$ cat src/rtl/cla_pkg.sv
// Shared constants, stage-register layout and depth helper for the
// pipelined carry-lookahead adder/subtractor (cla_addsub_pipe).
package cla_pkg;

    // Default operand width and slice width for the adder pipeline.
    localparam int CLA_WIDTH = 16;
    localparam int CLA_BLK   = 4;

    // Layout of one pipeline stage register at the default width:
    // beat valid, raw operands, partial sum built so far, the carry
    // leaving the slice just resolved, and the operation mode.
    typedef struct packed {
        logic                 valid;
        logic [CLA_WIDTH-1:0] a;
        logic [CLA_WIDTH-1:0] b;
        logic [CLA_WIDTH-1:0] sum;
        logic                 carry;
        logic                 sub;
    } cla_stage_t;

    // Number of slices, which is also the pipeline depth.
    function automatic int cla_nblk(input int width, input int blk);
        return width / blk;
    endfunction

endpackage

$ cat src/rtl/cla_block.sv
// Combinational BLK-bit carry-lookahead slice. Every internal carry is
// formed directly from generate/propagate terms and the slice carry-in,
// so no carry ripples through the slice. The carry into the slice MSB
// is exported so the caller can form signed overflow.
module cla_block
    import cla_pkg::*;
#(
    parameter int BLK = CLA_BLK
) (
    input  logic [BLK-1:0] a,
    input  logic [BLK-1:0] b,
    input  logic           cin,
    output logic [BLK-1:0] s,
    output logic           cout,
    output logic           c_msb_in
);

    logic [BLK-1:0] w_gen;
    logic [BLK-1:0] w_prop;
    logic [BLK:0]   w_carry;

    assign w_gen  = a & b;
    assign w_prop = a ^ b;

    // Lookahead carries: c[i+1] = g[i] | p[i]g[i-1] | ... | p[i..0]cin,
    // each product term built explicitly rather than chained.
    always_comb begin
        logic w_chain;
        logic w_acc;
        w_carry    = '0;
        w_carry[0] = cin;
        for (int i = 0; i < BLK; i++) begin
            w_chain = cin;
            for (int k = 0; k <= i; k++) begin
                w_chain = w_chain & w_prop[k];
            end
            w_acc = w_chain;
            for (int k = 0; k <= i; k++) begin
                w_chain = w_gen[k];
                for (int m = k + 1; m <= i; m++) begin
                    w_chain = w_chain & w_prop[m];
                end
                w_acc = w_acc | w_chain;
            end
            w_carry[i+1] = w_acc;
        end
    end

    assign s        = w_prop ^ w_carry[BLK-1:0];
    assign cout     = w_carry[BLK];
    assign c_msb_in = w_carry[BLK-1];

endmodule

$ cat src/rtl/cla_addsub_pipe.sv
// Pipelined carry-lookahead adder/subtractor. One BLK-bit slice is
// resolved per stage with the carry registered between stages, giving a
// depth of WIDTH/BLK. Valid/ready handshake: the whole pipeline freezes
// while the result is valid and not accepted. Flags (carry, signed
// overflow, zero) are formed as the last slice is resolved and held in
// output registers together with the sum.
// Optional build macro CLA_ADDSUB_SATURATE_EN: clamp the sum to the
// signed extreme on overflow instead of wrapping.
// WIDTH must be a multiple of BLK and at least BLK.
module cla_addsub_pipe
    import cla_pkg::*;
#(
    parameter int WIDTH = CLA_WIDTH,
    parameter int BLK   = CLA_BLK
) (
    input  logic             clk,
    input  logic             rst_n,
    input  logic             in_valid,
    output logic             in_ready,
    input  logic [WIDTH-1:0] a,
    input  logic [WIDTH-1:0] b,
    input  logic             cin,
    input  logic             sub,
    output logic             out_valid,
    input  logic             out_ready,
    output logic [WIDTH-1:0] sum,
    output logic             cout,
    output logic             ovf,
    output logic             zero
);

    localparam int NBLK = cla_nblk(WIDTH, BLK);

    // Same field layout as cla_stage_t, sized by this instance's WIDTH.
    typedef struct packed {
        logic             valid;
        logic [WIDTH-1:0] a;
        logic [WIDTH-1:0] b;
        logic [WIDTH-1:0] sum;
        logic             carry;
        logic             sub;
    } stage_t;

    stage_t           r_stage [NBLK];
    stage_t           w_next  [NBLK];

    logic             w_stValid [NBLK];
    logic [WIDTH-1:0] w_stA     [NBLK];
    logic [WIDTH-1:0] w_stB     [NBLK];
    logic [WIDTH-1:0] w_stSum   [NBLK];
    logic             w_stSub   [NBLK];
    logic             w_stCin   [NBLK];

    logic [BLK-1:0]   w_blkB    [NBLK];
    logic [BLK-1:0]   w_blkS    [NBLK];
    logic             w_blkCout [NBLK];
    logic             w_blkCmsb [NBLK];

    logic [WIDTH-1:0] r_sum;
    logic             r_cout;
    logic             r_ovf;
    logic             r_zero;

    logic             w_stall;
    logic             w_finalOvf;
    logic [WIDTH-1:0] w_finalSum;
    logic             w_finalZero;

    assign w_stall   = r_stage[NBLK-1].valid && !out_ready;
    assign in_ready  = !w_stall;
    assign out_valid = r_stage[NBLK-1].valid;
    assign sum       = r_sum;
    assign cout      = r_cout;
    assign ovf       = r_ovf;
    assign zero      = r_zero;

    // Select what each stage works on: stage 0 takes the ports (with the
    // borrow-in inverted for subtract), later stages take the register
    // of the stage before them.
    always_comb begin
        w_stValid[0] = in_valid;
        w_stA[0]     = a;
        w_stB[0]     = b;
        w_stSub[0]   = sub;
        w_stCin[0]   = sub ? ~cin : cin;
        w_stSum[0]   = '0;
        for (int j = 1; j < NBLK; j++) begin
            w_stValid[j] = r_stage[j-1].valid;
            w_stA[j]     = r_stage[j-1].a;
            w_stB[j]     = r_stage[j-1].b;
            w_stSub[j]   = r_stage[j-1].sub;
            w_stCin[j]   = r_stage[j-1].carry;
            w_stSum[j]   = r_stage[j-1].sum;
        end
    end

    for (genvar j = 0; j < NBLK; j++) begin : g_stage
        assign w_blkB[j] = w_stSub[j] ? ~w_stB[j][j*BLK +: BLK]
                                      :  w_stB[j][j*BLK +: BLK];

        cla_block #(.BLK(BLK)) u_block (
            .a        (w_stA[j][j*BLK +: BLK]),
            .b        (w_blkB[j]),
            .cin      (w_stCin[j]),
            .s        (w_blkS[j]),
            .cout     (w_blkCout[j]),
            .c_msb_in (w_blkCmsb[j])
        );
    end

    // Next contents of each stage register: operands pass through, the
    // slice just resolved is merged into the partial sum, and its carry
    // is handed on to the next stage.
    always_comb begin
        for (int j = 0; j < NBLK; j++) begin
            w_next[j].valid = w_stValid[j];
            w_next[j].a     = w_stA[j];
            w_next[j].b     = w_stB[j];
            w_next[j].sub   = w_stSub[j];
            w_next[j].carry = w_blkCout[j];
            w_next[j].sum   = w_stSum[j];
            w_next[j].sum[j*BLK +: BLK] = w_blkS[j];
        end
    end

    assign w_finalOvf = w_blkCmsb[NBLK-1] ^ w_blkCout[NBLK-1];

    // Final-stage result; on overflow the true result has the sign of
    // operand A, which picks the extreme to clamp to when saturating.
    always_comb begin
        w_finalSum = w_next[NBLK-1].sum;
`ifdef CLA_ADDSUB_SATURATE_EN
        if (w_finalOvf) begin
            w_finalSum = w_stA[NBLK-1][WIDTH-1] ? {1'b1, {(WIDTH-1){1'b0}}}
                                                : {1'b0, {(WIDTH-1){1'b1}}};
        end
`endif
    end

    assign w_finalZero = (w_finalSum == '0);

    // Stage registers advance together unless the output is stalled.
    always_ff @(posedge clk or negedge rst_n) begin
        if (!rst_n) begin
            for (int j = 0; j < NBLK; j++) begin
                r_stage[j] <= '0;
            end
        end else if (!w_stall) begin
            for (int j = 0; j < NBLK; j++) begin
                r_stage[j] <= w_next[j];
            end
        end
    end

    // Result and flags load only with a valid beat, so they hold their
    // last values across bubbles.
    always_ff @(posedge clk or negedge rst_n) begin
        if (!rst_n) begin
            r_sum  <= '0;
            r_cout <= 1'b0;
            r_ovf  <= 1'b0;
            r_zero <= 1'b0;
        end else if (!w_stall && w_next[NBLK-1].valid) begin
            r_sum  <= w_finalSum;
            r_cout <= w_next[NBLK-1].carry;
            r_ovf  <= w_finalOvf;
            r_zero <= w_finalZero;
        end
    end

endmodule
$ cat config.mk
export PLATFORM = ihp-sg13g2
export DESIGN_NAME = cla_addsub_pipe
export DESIGN_NICKNAME = d
export VERILOG_FILES = /design/src/rtl/cla_pkg.sv /design/src/rtl/cla_block.sv /design/src/rtl/cla_addsub_pipe.sv
export SDC_FILE = /design/constraint.sdc
export NUM_CORES = 1
export LEC_CHECK = 0
export ABC_AREA = 1
export BUFFER_PORTS_ARGS = -buffer_cell sg13g2_buf_2
export CORE_ASPECT_RATIO = 1.1
export CORE_UTILIZATION = 35
export DETAILED_ROUTE_END_ITERATION = 8
export PLACE_DENSITY = 0.6
export SLEW_MARGIN = 10
export SYNTH_ARGS = -nofsm -noshare
export SYNTH_HDL_FRONTEND = slang
export SYNTH_SLANG_ARGS = --single-unit
$ cat constraint.sdc
create_clock -name clk -period 1.35 [get_ports clk]
set_input_delay 0.135 -clock clk [delete_from_list [all_inputs] [get_ports clk]]
set_output_delay 0.135 -clock clk [all_outputs]
set_load 0.005 [all_outputs]
$ cat ihp-sg13g2_excerpts/config.mk
# Some lines of ihp-sg13g2/config.mk
# The design's config.mk overrides what is set with ?=.
export DONT_USE_CELLS += \
sg13g2_lgcp_1 \
sg13g2_sighold \
sg13g2_slgcp_1 \
sg13g2_dfrbp_2
export IO_PLACER_V ?= Metal2
export IO_PLACER_H ?= Metal3
export CORE_MARGIN ?= 17.5
export PLACE_DENSITY ?= 0.65
export MIN_ROUTING_LAYER    ?= Metal2
export MAX_ROUTING_LAYER    ?= Metal5
$ cat ihp-sg13g2_excerpts/tech.lef
# Some lines of ihp-sg13g2/lef/sg13g2_tech.lef
LAYER Metal2
  TYPE ROUTING ;
  DIRECTION VERTICAL ;
  PITCH 0.48 ;
  WIDTH 0.20 ;
END Metal2
LAYER Metal3
  TYPE ROUTING ;
  DIRECTION HORIZONTAL ;
  PITCH 0.42 ;
  WIDTH 0.20 ;
END Metal3
LAYER Metal4
  TYPE ROUTING ;
  DIRECTION VERTICAL ;
  PITCH 0.48 ;
  WIDTH 0.20 ;
END Metal4
LAYER Metal5
  TYPE ROUTING ;
  DIRECTION HORIZONTAL ;
  PITCH 0.42 ;
  WIDTH 0.20 ;
END Metal5
# Some lines of ihp-sg13g2/lef/sg13g2_stdcell.lef
SITE CoreSite
  CLASS CORE ;
  SIZE 0.48 BY 3.78 ;
END CoreSite
$ cat ihp-sg13g2_excerpts/setRC.tcl
# Some lines of ihp-sg13g2/setRC.tcl
# kohm/um and pF/um, for estimates until the routed wires are extracted.
set_layer_rc -layer Metal2 -resistance 2.53519E-03 -capacitance 1.69121E-04
set_layer_rc -layer Metal3 -resistance 1.54329E-03 -capacitance 1.82832E-04
set_layer_rc -layer Metal4 -resistance 6.31424E-04 -capacitance 1.66454E-04
set_layer_rc -layer Metal5 -resistance 6.84051E-04 -capacitance 8.57431E-05
set_wire_rc -signal -resistance 2.07259E-03 -capacitance 1.73072E-04
set_wire_rc -clock -resistance 2.48603E-03 -capacitance 1.44812E-04
$ cat ihp-sg13g2_excerpts/cells.lib
/* An excerpt, not the whole library; the values are those that the flow read. Cells: for some kinds
   of gate, the type with the most total area after synthesis (run 1). Some cells of the worst setup
   path after layout (run 1) are included. Delay tables are given for some arcs of that path, cut to
   the rows and columns near its slews and loads. Where several tables fit an arc's edges, the
   slowest sets its delay; tables that set no delay on this path are left out. Further tables are
   examples, with their first few index points only. Other cells, attributes and tables are omitted.
   */
/* ihp-sg13g2/lib/sg13g2_stdcell_typ_1p20V_25C.lib */
library (sg13g2_stdcell_typ_1p20V_25C) {
  delay_model : table_lookup;
  capacitive_load_unit (1,pf);
  leakage_power_unit : "1pW";
  time_unit : "1ns";
  voltage_unit : "1V";
  nom_temperature : 25;
  nom_voltage : 1.2;
  operating_conditions (sg13g2_stdcell_typ_1p20V_25C) {
    process : 1;
    temperature : 25;
    voltage : 1.2;
  }
  power_lut_template (POWER_7x7ds1) {
    variable_1 : input_transition_time;
    variable_2 : total_output_net_capacitance;
  }
  lu_table_template (TIMING_DELAY_7x7ds1) {
    variable_1 : input_net_transition;
    variable_2 : total_output_net_capacitance;
  }
  power_lut_template (passive_POWER_7x1ds1) {
    variable_1 : input_transition_time;
  }
  cell (sg13g2_dfrbpq_1) {
    area : 48.9888;
    cell_leakage_power : 510.516;
    pin (Q) {
      direction : "output";
      function : "IQ";
      timing () {
        related_pin : "CLK";
        timing_sense : non_unate;
        timing_type : rising_edge;
        cell_rise (TIMING_DELAY_7x7ds1) {
          index_1 ("0.0186, 0.0966");
          index_2 ("0.001, 0.0234, 0.039");
          values ( \
            "0.156312, 0.221556, 0.264872", \
            "0.193883, 0.259702, 0.303134" \
          );
        }
      }
    }
    pin (CLK) {
      direction : "input";
      capacitance : 0.00276968;
      internal_power () {
        rise_power (passive_POWER_7x1ds1) {
          index_1 ("0.0186, 0.0966");
          values ( \
            "0.0110468, 0.0106605" \
          );
        }
      }
    }
    pin (D) {
      direction : "input";
      capacitance : 0.00141962;
    }
    pin (RESET_B) {
      direction : "input";
      capacitance : 0.00508666;
    }
    ff (IQ,IQN) {
      clear : "RESET_B'";
      clocked_on : "CLK";
      next_state : "D";
    }
  }
  cell (sg13g2_mux2_1) {
    area : 18.144;
    cell_leakage_power : 246.339;
    pin (X) {
      direction : "output";
      function : "(!S*A0)+(S*A1)";
      internal_power () {
        related_pin : "S";
        rise_power (POWER_7x7ds1) {
          index_1 ("0.0186, 0.0966, 0.174");
          index_2 ("0.001, 0.0234, 0.039");
          values ( \
            "0.00907677, 0.00945737, 0.00948487", \
            "0.00898543, 0.00934673, 0.00940513", \
            "0.00895423, 0.00924473, 0.00930633" \
          );
        }
      }
    }
    pin (A0) {
      direction : "input";
      capacitance : 0.00278055;
    }
    pin (A1) {
      direction : "input";
      capacitance : 0.00288461;
    }
    pin (S) {
      direction : "input";
      capacitance : 0.00505031;
    }
  }
  cell (sg13g2_nand2_1) {
    area : 7.2576;
    cell_leakage_power : 81.2456;
    pin (Y) {
      direction : "output";
      function : "!(A*B)";
    }
    pin (A) {
      direction : "input";
      capacitance : 0.00288593;
    }
    pin (B) {
      direction : "input";
      capacitance : 0.00297812;
    }
  }
  cell (sg13g2_nand2_2) {
    area : 10.8864;
    pin (Y) {
      direction : "output";
      function : "!(A*B)";
      timing () {
        related_pin : "A";
        timing_sense : negative_unate;
        timing_type : combinational;
        cell_rise (TIMING_DELAY_7x7ds1) {
          index_1 ("0.0186, 0.0966, 0.174");
          index_2 ("0.001, 0.0468, 0.078");
          values ( \
            "0.0204448, 0.0866931, 0.130066", \
            "0.0389719, 0.129352, 0.17423", \
            "0.0479238, 0.162963, 0.213153" \
          );
        }
      }
    }
    pin (A) {
      direction : "input";
      capacitance : 0.00559162;
    }
    pin (B) {
      direction : "input";
      capacitance : 0.00571313;
    }
  }
  cell (sg13g2_nor2b_2) {
    area : 12.7008;
    pin (Y) {
      direction : "output";
      function : "!(A+!B_N)";
      timing () {
        related_pin : "B_N";
        timing_sense : positive_unate;
        timing_type : combinational;
        cell_rise (TIMING_DELAY_7x7ds1) {
          index_1 ("0.0186, 0.0966");
          index_2 ("0.001, 0.0468");
          values ( \
            "0.0785573, 0.213982", \
            "0.116584, 0.252127" \
          );
        }
      }
    }
    pin (A) {
      direction : "input";
      capacitance : 0.00567165;
    }
    pin (B_N) {
      direction : "input";
      capacitance : 0.00268047;
    }
  }
  cell (sg13g2_nor3_1) {
    area : 9.072;
    pin (Y) {
      direction : "output";
      function : "!(A+B+C)";
      timing () {
        related_pin : "A";
        timing_sense : negative_unate;
        timing_type : combinational;
        cell_rise (TIMING_DELAY_7x7ds1) {
          index_1 ("0.0186, 0.0966");
          index_2 ("0.001, 0.0234");
          values ( \
            "0.0767666, 0.275602", \
            "0.10234, 0.302984" \
          );
        }
      }
    }
    pin (A) {
      direction : "input";
      capacitance : 0.00301098;
    }
    pin (B) {
      direction : "input";
      capacitance : 0.00302226;
    }
    pin (C) {
      direction : "input";
      capacitance : 0.00289876;
    }
  }
  cell (sg13g2_o21ai_1) {
    area : 9.072;
    cell_leakage_power : 126.64;
    pin (Y) {
      direction : "output";
      function : "!((A1+A2)*B1)";
    }
    pin (A1) {
      direction : "input";
      capacitance : 0.00337155;
    }
    pin (A2) {
      direction : "input";
      capacitance : 0.0033406;
    }
    pin (B1) {
      direction : "input";
      capacitance : 0.00320963;
    }
  }
  cell (sg13g2_xnor2_1) {
    area : 14.5152;
    pin (Y) {
      direction : "output";
      function : "!(A^B)";
      timing () {
        related_pin : "A";
        timing_sense : non_unate;
        timing_type : combinational;
        cell_rise (TIMING_DELAY_7x7ds1) {
          index_1 ("0.0966, 0.174, 0.3294");
          index_2 ("0.001, 0.0234");
          values ( \
            "0.0819378, 0.218583", \
            "0.0990472, 0.246367", \
            "0.12188, 0.295512" \
          );
        }
      }
      timing () {
        related_pin : "B";
        timing_sense : positive_unate;
        timing_type : combinational;
        when : "A";
        cell_fall (TIMING_DELAY_7x7ds1) {
          index_1 ("0.0186, 0.0966");
          index_2 ("0.001, 0.0234, 0.039");
          values ( \
            "0.0719399, 0.16319, 0.226812", \
            "0.103958, 0.197621, 0.261463" \
          );
        }
      }
    }
    pin (A) {
      direction : "input";
      capacitance : 0.00562179;
    }
    pin (B) {
      direction : "input";
      capacitance : 0.00508831;
    }
  }
}
[The excerpt's cells in the synthesized netlist (run 1)]
Instances and area
  dfrbpq_1: count 101, area of all instances 4947.9 µm²
  mux2_1: count 32, area of all instances 580.6 µm²
  nand2_1: count 66, area of all instances 479.0 µm²
  o21ai_1: count 47, area of all instances 426.4 µm²
  xnor2_1: count 22, area of all instances 319.3 µm²
  nand2_2: count 15, area of all instances 163.3 µm²
  nor3_1: count 2, area of all instances 18.1 µm²
  nor2b_2: count 1, area of all instances 12.7 µm²
  types not in the excerpt (19): count 157, area of all instances 1373.4 µm²
  all cells: count 443, area of all instances 8320.7 µm²

[Slew, load and delay along the final worst setup path (run 1)]
With extracted wires. A load is pins plus wire; the timer also models wire resistance, so a delay can differ from the table's value at that load.
Launch
  kind: register -> register
  launch clock arrival: 0.2935 ns
Arcs
  dfrbpq_1: arc CLK to Q, edges rise to rise, input wire delay 0.0000 ns, slew at the input 0.0288 ns, fanout 5, load 0.0327 pF, cell delay 0.2522 ns
  xnor2_1: arc A to Y, edges rise to rise, input wire delay 0.0002 ns, slew at the input 0.1379 ns, fanout 2, load 0.0137 pF, cell delay 0.1718 ns
  nand2_2: arc A to Y, edges rise to fall, input wire delay 0.0002 ns, slew at the input 0.1449 ns, fanout 2, load 0.0096 pF, cell delay 0.0817 ns
  nor2b_1: arc B_N to Y, edges fall to fall, input wire delay 0.0001 ns, slew at the input 0.0595 ns, fanout 1, load 0.0062 pF, cell delay 0.0891 ns
  xnor2_1: arc B to Y, edges fall to fall, input wire delay 0.0001 ns, slew at the input 0.0348 ns, fanout 2, load 0.0091 pF, cell delay 0.1118 ns
  nor3_1: arc A to Y, edges fall to rise, input wire delay 0.0001 ns, slew at the input 0.0732 ns, fanout 1, load 0.0035 pF, cell delay 0.1166 ns
  nor2b_2: arc B_N to Y, edges rise to rise, input wire delay 0.0000 ns, slew at the input 0.0893 ns, fanout 1, load 0.0081 pF, cell delay 0.1339 ns
  nand2_2: arc B to Y, edges rise to fall, input wire delay 0.0001 ns, slew at the input 0.0651 ns, fanout 1, load 0.0062 pF, cell delay 0.0598 ns
  nand2_2: arc A to Y, edges fall to rise, input wire delay 0.0000 ns, slew at the input 0.0349 ns, fanout 1, load 0.0022 pF, cell delay 0.0263 ns
At the end point
  arrival: 1.3373 ns
  required time: 1.5300 ns
  setup slack: 0.1926 ns

==> results of run 1 <==
## per-stage QoR
step                      hold WS [ps]  util (%)  power (W)  worst slack, ps
after floorplan                    232         -    0.00861              303
after global placement             278      38.7    0.00940              126
after detailed placement           281      38.7    0.00948             68.2
after CTS                         7.04      42.7     0.0122              108
after global routing             0.583      42.8     0.0128             36.1
final                             26.0      42.8     0.0121              193
## registers in the layout (all words and copies together) (netlist names)
signal	flops
out_valid	1
ovf	1
cout	1
zero	1
r_stage	81
sum	16
## layout make-up
class	instances	share of cell area, %
Clock inverter	11	0.602
Timing Repair Buffer	113	10.3
Sequential cell	101	49.7
Multi-Input combinational cell	278	29.4
Inverter	45	2.46
Clock buffer	17	7.53
## logic make-up (layout without fill, tap and decap cells)
family                    Yosys count  after routing  share of synthesized area (%)
and+or+nand+nor                   137            137                           13.5
AOI/OAI and AO/OA                  74             74                           8.52
buffers and inverters              64            186                           5.32
xor gates and xnor gates           34             34                           5.93
muxes                              33             33                           7.22
DFF                               101            101                           59.5
## cells in the mapped netlist (2+ instances only)
cell / n
nor2_1: 25
buf_8: 3
nor2_2: 3
nand3b_1: 2
nor2b_1: 5
a21oi_1: 17
buf_1: 13
nor4_1: 2
a21oi_2: 4
nand2_2: 15
mux2_1: 32
nor3_1: 2
a22oi_1: 3
xor2_1: 12
nand3_1: 10
inv_1: 45
nand2_1: 66
nand2b_1: 5
dfrbpq_1: 101
o21ai_1: 47
xnor2_1: 22
buf_2: 2
a21o_1: 3
## timing repair
item / CTS / global route
endpoints found under the hold margin: 8 / 1
hold buffers: 8 / 1
gates resized for setup: 0 / 1
setup endpoints to repair: 0 / 2
## worst min path at each step
stage	from	to	slack, ps	cells past startpoint
after floorplan	rst_n	cout	230	0
after global routing	b[7]	r_stage[178]	0.6	2
final	a[10]	r_stage[197]	30	2
after global placement	r_stage[148]	r_stage[97]	280	2
after detailed placement	sum[0]	sum[0]	280	2
after CTS	a[13]	r_stage[200]	7	2
## layer usage
metal | wire, um | vias up
Metal1 | - | 1748
Metal4 | 87 | 0
Metal3 | 5590 | 19
Metal2 | 6850 | 1285
Metal5 | 0 | -
## layout by cell type (no fill, tap or decap), types with 9 or more instances in the layout
master	instances
dfrbpq_1	101
nand2_1	66
buf_2	62
inv_1	56
o21ai_1	47
buf_1	41
mux2_1	32
nor2_1	25
xnor2_1	22
a21oi_1	17
buf_16	16
nand2_2	15
xor2_1	12
nand3_1	10
dlygate4sd3_1	9
## power by group through the flow
| stage | sequential [W] | combinational, W | clock (W) |
|---|---|---|---|
| floorplan | 0.00614 | 0.00247 | 0 |
| global placement | 0.00627 | 0.00313 | 0 |
| detailed placement | 0.00629 | 0.00320 | 0 |
| CTS | 0.00625 | 0.00324 | 0.00272 |
| global route | 0.00635 | 0.00362 | 0.00283 |
| finish | 0.00623 | 0.00318 | 0.00267 |
==> results.cfg, run 1 <==
[outcome]
status = finished with violations
violations = max-fanout violations

[grt]
grt-ovfl-total = 0
grt_usage_pct = 4.97
grt_util_metal4_pct = 0
grt.busiest_layer = Metal2
grt_pass1_vias = 3330
antenna_found_initial = 0
grtUsagemetal2_pct = 12.3
grt_max_degree = 17
grtUsagemetal3_pct = 8.08
grt_pass1_wl_mm = 20.3

[route]
drc = 0
avgViaCountPerCell = 5.40
wl_per_cell_um = 22.2
drt_wl_total_mm = 12.5
dr.pass1.iters = 4
vias = 3052
drt-initial-drc-count = 110
antenna_left = 0

[sta]
clock_skew_ps = 2.78
fin_setup_tns_ps = 0
worst_slew_pin_slew_ps = 224
grt_setup_unrepaired = false
max_freq_mhz = 864
final-max-slew-violation-count = 0
period_share_pct = 85.7
hold_viol_final = 0
drv_fanout = 1
setup_violations = 0
fin_crit_ps = 1160
slew_headroom_pct = 91.1

[clock_tree]
clockBufferDepth = 2
cts.sinks = 101
cts_root_buf = buf_8
worstSkewPairLatency_ps = 300
clk_pin_slew_ps = 30
postCtsSetupBuffers = 0
htreeDepth = 4
cts_tree = built
cts-buffers-inserted = 17

[floorplan]
top_level_ports = 59
die_h_um = 197
fp.dieW_um = 182
die_area_sq_um = 35800
initial_core_util_pct = 35.8
rows = 42
num_tap_cells = 0
core-area_sq_um = 23200

[power]
seqPwrFrac_pct = 51.6
power.density_nw_per_um2 = 1210
vdd_drop_max_uv = 31300
switchingPower_w = 0.00301
p_comb_share_pct = 26.3
netSwitchingFraction_pct = 24.9
cellLeakagePower_nw = 899
intPower_w = 0.00907
clockPowerShare_pct = 22.1

[yosys]
synth_top_area_share_pct = 59.5
synth_fp_nets = 481
ys_ff_latch = 101
synthCells = 443
syn_area_sq_um = 8320
synthFlopType = dfrbpq_1
seq_area_frac_synth_pct = 59.5
yosysWarnings = 1
ys_top_cells_by_area = dfrbpq_1 (59%), mux2_1 (7.0%), nand2_1 (5.8%), o21ai_1 (5.1%), xnor2_1 (3.8%)
avgSynthCellArea_sq_um = 18.8
synth_cell_types = 27
synth_top_area_cell = dfrbpq_1

[worst_setup_path]
cp.buffers_inverters = 0
rrSetupSlack_ps = 190
setup.worst_path.end = zero
crit_type = flop to flop
crit_path_start_kind = flop
crit_top_cell = nand2_2
cp_max_fo = 5
crit_required_ps = 1530
end_kind = flop
cp_top_family = simple AND/OR/NAND/NOR gates
worstReg2RegEnd = zero
crit_path_start = r_stage[51]
cp_num_cells = 8
r2r-start = r_stage[51]
crit_chain = xnor2_1 -> nand2_2 -> nor2b_1 -> xnor2_1 -> nor3_1 -> nor2b_2 -> nand2_2 -> nand2_2
critPathArrivalTime_ps = 1340
slowest_delay_ps = 250
critPathSlowestCell = dfrbpq_1
reg2reg_depth = 8

[cells_and_area]
stdcell_area_sq_um = 9950
nFillCells = 1386
finalNonFillerCells = 565
fin_nets = 594
multiInputGateArea_sq_um = 2930
syn_to_final_growth_pct = 19.6
antenna_cells = 0
drive_above_1_share_pct = 18.4
layout.area.seq_sq_um = 4950

[worst_hold_path]
hold_path_class = input pin to flop

[placed_design]
gp_congestion = 0.496
place_area_sq_um = 9000
io_buffers = 58
placed_cells = 528
dp_hpwl_mm = 9.78

[flow_run]
drv_cap = 0
(Power assumes the default switching activity.)
==> run 2: changes to the inputs <==
==> constraint.sdc (replaced) <==
create_clock -name clk -period 1.35 [get_ports clk]
set_input_delay 0 -clock clk [delete_from_list [all_inputs] [get_ports clk]]
set_output_delay 0 -clock clk [all_outputs]
set_load 0.005 [all_outputs]
==> run 2 against run 1 <==
The run still ends with max-fanout violations unresolved. Clock power barely moved. Hold slack got worse by 16 ps. Worst setup slack gained 4.8 ps. Via count is 1.5% higher. Power fell by 0.16%. Die area unchanged. Critical path depth down 2. Design area is 2.9% higher. Wire length is 2.6% lower. Fmax is 0.41% higher. Global-route usage fell by 0.11 points. Critical path type unchanged. Critical endpoint is now r_stage[104].
==> results.cfg, run 2 (synthesis results as in run 1) <==
[cells_and_area]
stdcell_area_sq_um = 10200
antenna_cells = 0
layout_commonest_cell = dfrbpq_1
nFillCells = 1371
finalNonFillerCells = 582
layout_common_cells = dfrbpq_1 (101), nand2_1 (66), buf_2 (62), inv_1 (56), o21ai_1 (47)
largest_reg_flops = 81
layout.area.seq_sq_um = 4950
drive_above_1_share_pct = 17.7
fin_nets = 611
utilization_pct = 44.1
multiInputGateArea_sq_um = 2930
top_register = r_stage
syn_to_final_growth_pct = 23.1

[worst_setup_path]
end_kind = flop
critPathArrivalTime_ps = 1330
critPathSlowestCell = mux2_1
slowest_delay_ps = 190
cp_max_fo = 8
crit_required_ps = 1530
crit_path_start_kind = flop
crit_top_cell = buf_1
cp_top_family = buffers and inverters
crit_chain = nand2b_1 -> buf_1 -> buf_2 -> buf_1 -> buf_1 -> mux2_1
crit_type = flop to flop
cp.buffers_inverters = 4

[route]
vias = 3097
wl_per_cell_um = 21.0
drt_wl_total_mm = 12.2
dr.pass1.iters = 4
dr_wl_metal4_um = 93
metal3WireLength_mm = 5.59
avgViaCountPerCell = 5.32
antenna_left = 0
drc = 0
wl_metal2_mm = 6.52
drt-initial-drc-count = 112

[sta]
final-max-slew-violation-count = 0
setup_violations = 0
drv_fanout = 1
grt_setup_unrepaired = false
fin_setup_tns_ps = 0
worst_slew_pin_slew_ps = 222
fin_crit_ps = 1150
slew_headroom_pct = 91.1
period_share_pct = 85.4
hold_viol_final = 0
max_freq_mhz = 868
clock_skew_ps = 6.15

[floorplan]
rows = 42
initial_core_util_pct = 35.8
num_tap_cells = 0
fp.dieW_um = 182
core-area_sq_um = 23200
top_level_ports = 59
die_h_um = 197
die_area_sq_um = 35800

[power]
seqPwrFrac_pct = 51.6
switchingPower_w = 0.00296
power.density_nw_per_um2 = 1180
cellLeakagePower_nw = 886
power_w = 0.0121
vdd_drop_max_uv = 9450
clockPowerShare_pct = 22.1
intPower_w = 0.00910
p_comb_share_pct = 26.3
netSwitchingFraction_pct = 24.5

[clock_tree]
cts-buffers-inserted = 17
cts.sinks = 101
htreeDepth = 4
clockBufferDepth = 2
cts_tree = built
cts_root_buf = buf_8
clk_pin_slew_ps = 30
cts_resized = 0
worstSkewPairLatency_ps = 300

[grt]
antenna_found_initial = 0
grt_pass1_wl_mm = 20.1
grt_usage_pct = 4.86
grt_max_degree = 17
grt-ovfl-total = 0
grt_pass1_vias = 3387

[placed_design]
dp_hpwl_mm = 9.52
io_buffers = 58
gp_congestion = 0.497
placed_cells = 526
place_area_sq_um = 8980

[outcome]
violations = max-fanout violations
status = finished with violations

[worst_hold_path]
hold_path_class = input pin to flop

[flow_run]
drv_cap = 0
run 2: cell count changes in the layout (fill, tap and decap cells not counted), sizes merged:
cell / before / now
dlygate4sd3: 9 / 28
buf: 121 / 119
run 2: cell type report:
type,instances,area share (%)
clock inverter,11,0.585
sequential,101,48.3
clock buffer,17,7.32
multi-input combinational,278,28.6
inverter,45,2.39
timing repair buffer,130,12.8
run 2: layer usage:
metal   share of wire (%)  vias to the layer above  track usage (%)
Metal5                  0                        -                0
Metal4               0.76                        0                0
Metal3                 46                       16             8.20
Metal2                 53                     1294             11.6
Metal1                  -                     1787                -
run 2: final timing paths:
kind	start	end	slack (ps)	cells past startpoint
max in group asynchronous	rst_n	r_stage[148]	530	4
setup / recovery	out_valid	r_stage[104]	200	6
hold / removal	a[2]	r_stage[154]	10	5
setup reg to reg	out_valid	r_stage[104]	200	6
min in group asynchronous	rst_n	r_stage[128]	290	2
hold reg to reg	r_stage[149]	r_stage[98]	280	2
run 2: worst min-delay path, cell delays in order:
cell and delay [ps]:
buf_2 70, nand2_1 60, nand2_2 60, nand2_2 40, a22oi_1 50
run 2: power groups by stage:
stage,Sequential [W],Clock (W),Combinational [W]
global placement,0.00626,0,0.00312
detailed placement,0.00628,0,0.00316
finish,0.00622,0.00267,0.00317
global route,0.00634,0.00284,0.00362
floorplan,0.00614,0,0.00247
CTS,0.00624,0.00272,0.00323
run 2: stage by stage:
| step | hold slack (ps) | worst slack (ps) |
|---|---|---|
| after detailed placement | 170 | 196 |
| final | 9.83 | 197 |
| after global placement | 166 | 220 |
| after floorplan | 97.0 | 303 |
| after CTS | 3.98 | 177 |
| after global routing | 18.5 | 63.1 |
run 2: repair_timing:
item / in CTS / in global routing
hold endpoints to repair: 28 / 0
setup buffers: 0 / 0
hold buffers: 28 / 0
==> run 3: changes to the inputs <==
--- a/config.mk
+++ b/config.mk
@@ -8,6 +8,7 @@
 export ABC_AREA = 1
 export BUFFER_PORTS_ARGS = -buffer_cell sg13g2_buf_2
 export CORE_ASPECT_RATIO = 1.1
+export CORE_MARGIN = 22
 export CORE_UTILIZATION = 35
 export DETAILED_ROUTE_END_ITERATION = 8
 export PLACE_DENSITY = 0.6
==> run 3 against run 2 <==
The flow still finishes with violations (max-fanout violations). Core utilization hardly changed. Register-to-register slack lost 40 ps. Fmax shrank 3.5%.
==> results.cfg, run 3 (synthesis results as in run 1) <==
[cells_and_area]
finalNonFillerCells = 586
utilization_pct = 44.1
layout_common_cells = dfrbpq_1 (101), nand2_1 (66), buf_2 (65), inv_1 (56), o21ai_1 (47)
layout_commonest_cell = dfrbpq_1
fin_nets = 615
drive_above_1_share_pct = 18.1
syn_to_final_growth_pct = 23.5
antenna_cells = 0
top_register = r_stage
largest_reg_flops = 81

[sta]
grt_setup_unrepaired = false
clock_skew_ps = 9.98
drv_fanout = 1
fin_setup_tns_ps = 0
hold_ws_ps = 11.7
slew_headroom_pct = 90.9
max_freq_mhz = 837
period_share_pct = 88.5
final-max-slew-violation-count = 0
setup_violations = 0
worst_slew_pin_slew_ps = 228
fin_crit_ps = 1190
hold_viol_final = 0

[power]
intPower_w = 0.00910
clockPowerShare_pct = 22.0
netSwitchingFraction_pct = 24.8
seqPwrFrac_pct = 51.4
power_w = 0.0121
cellLeakagePower_nw = 888
power.density_nw_per_um2 = 1180
switchingPower_w = 0.00300
p_comb_share_pct = 26.7
vdd_drop_max_uv = 17900

[route]
wl_per_cell_um = 21.9
drt_wl_total_mm = 12.8
vias = 3103
drc = 0
dr.pass1.iters = 4
avgViaCountPerCell = 5.30
drt-initial-drc-count = 99
antenna_left = 0

[clock_tree]
cts.sinks = 101
cts_root_buf = buf_8
clockBufferDepth = 2
worstSkewPairLatency_ps = 300
cts_tree = built
cts-buffers-inserted = 17
clk_pin_slew_ps = 30
htreeDepth = 4

[grt]
grt_max_degree = 17
grt_pass1_wl_mm = 21.0
grt-ovfl-total = 0
grt_pass1_vias = 3459
antenna_found_initial = 0
grt_usage_pct = 4.67

[worst_hold_path]
min_from = a[2]
hold_path_class = input pin to flop

[floorplan]
die_h_um = 206
num_tap_cells = 0
top_level_ports = 59
die_area_sq_um = 39300
rows = 42
fp.dieW_um = 191
initial_core_util_pct = 35.7
core-area_sq_um = 23300

[worst_setup_path]
crit_path_start = r_stage[51]
end_kind = flop
reg2reg_depth = 9
cp_max_fo = 5
rrSetupSlack_ps = 160
critPathArrivalTime_ps = 1380
r2r-start = r_stage[51]
crit_required_ps = 1530
setup.worst_path.end = zero
worstReg2RegEnd = zero
crit_path_start_kind = flop
crit_type = flop to flop

[outcome]
status = finished with violations
violations = max-fanout violations

[placed_design]
placed_cells = 530
dp_hpwl_mm = 10.1
gp_congestion = 0.496
io_buffers = 58

[flow_run]
drv_cap = 0
## run 3: cell types whose count changed in the layout (fill, tap and decap cells not counted), sizes merged
cell / previous run / this run
buf: 119 / 123
## run 3: power by group through the flow
stage	Combinational, W	Sequential, W	Clock, W
after global routing	0.00368	0.00634	0.00283
after global placement	0.00314	0.00626	0
after CTS	0.00329	0.00625	0.00272
after detailed placement	0.00322	0.00628	0
after floorplan	0.00247	0.00614	0
final	0.00323	0.00622	0.00266
## run 3: how the worst min path moves through the flow
stage                   end  slack, ps  cells after the start
2_1_floorplan          cout        100                      0
3_3_place_gp   r_stage[180]        170                      3
3_5_place_dp   r_stage[180]        170                      3
4_1_cts        r_stage[154]          2                      5
5_1_grt        r_stage[154]         20                      5
6_report       r_stage[154]         10                      5
## run 3: critical path: stages, from the launching register on
cell,delay [ps]
dfrbpq_1,260
xnor2_1,170
xnor2_1,140
o21ai_1,180
nand2_2,100
nand2_2,50
nand2_2,70
nand2_2,40
nand2_2,50
nand2_2,30
## run 3: repair_timing
item                                    4_1_cts  5_1_grt
setup buffers                                 0        0
gates resized for setup                       0        3
endpoints found under the setup margin        0        1
hold buffers                                 28        0
endpoints found under the hold margin        31        0
## run 3: metrics by stage
stage	area, sq um	setup WS (ps)
finish	10300	156
global route	10300	11.4
CTS	10300	36.3
detailed placement	9000	146
global placement	9000	208
floorplan	8320	303
## run 3: layer usage
layer	global-route usage [%]	routed length (um)
Metal3	7.62	5780
Metal4	0	42
Metal2	11.5	7000
Metal5	0	0
## run 3: layout make-up
| cell class | count | area, sq um |
|---|---|---|
| fillers | 1376 | 13000 |
| repair buffers | 134 | 1340 |
| clock inverters | 11 | 59.9 |
| flip-flops and latches | 101 | 4950 |
| clock buffers | 17 | 749 |
| multi-input cells | 278 | 2930 |
| inverters | 45 | 245 |
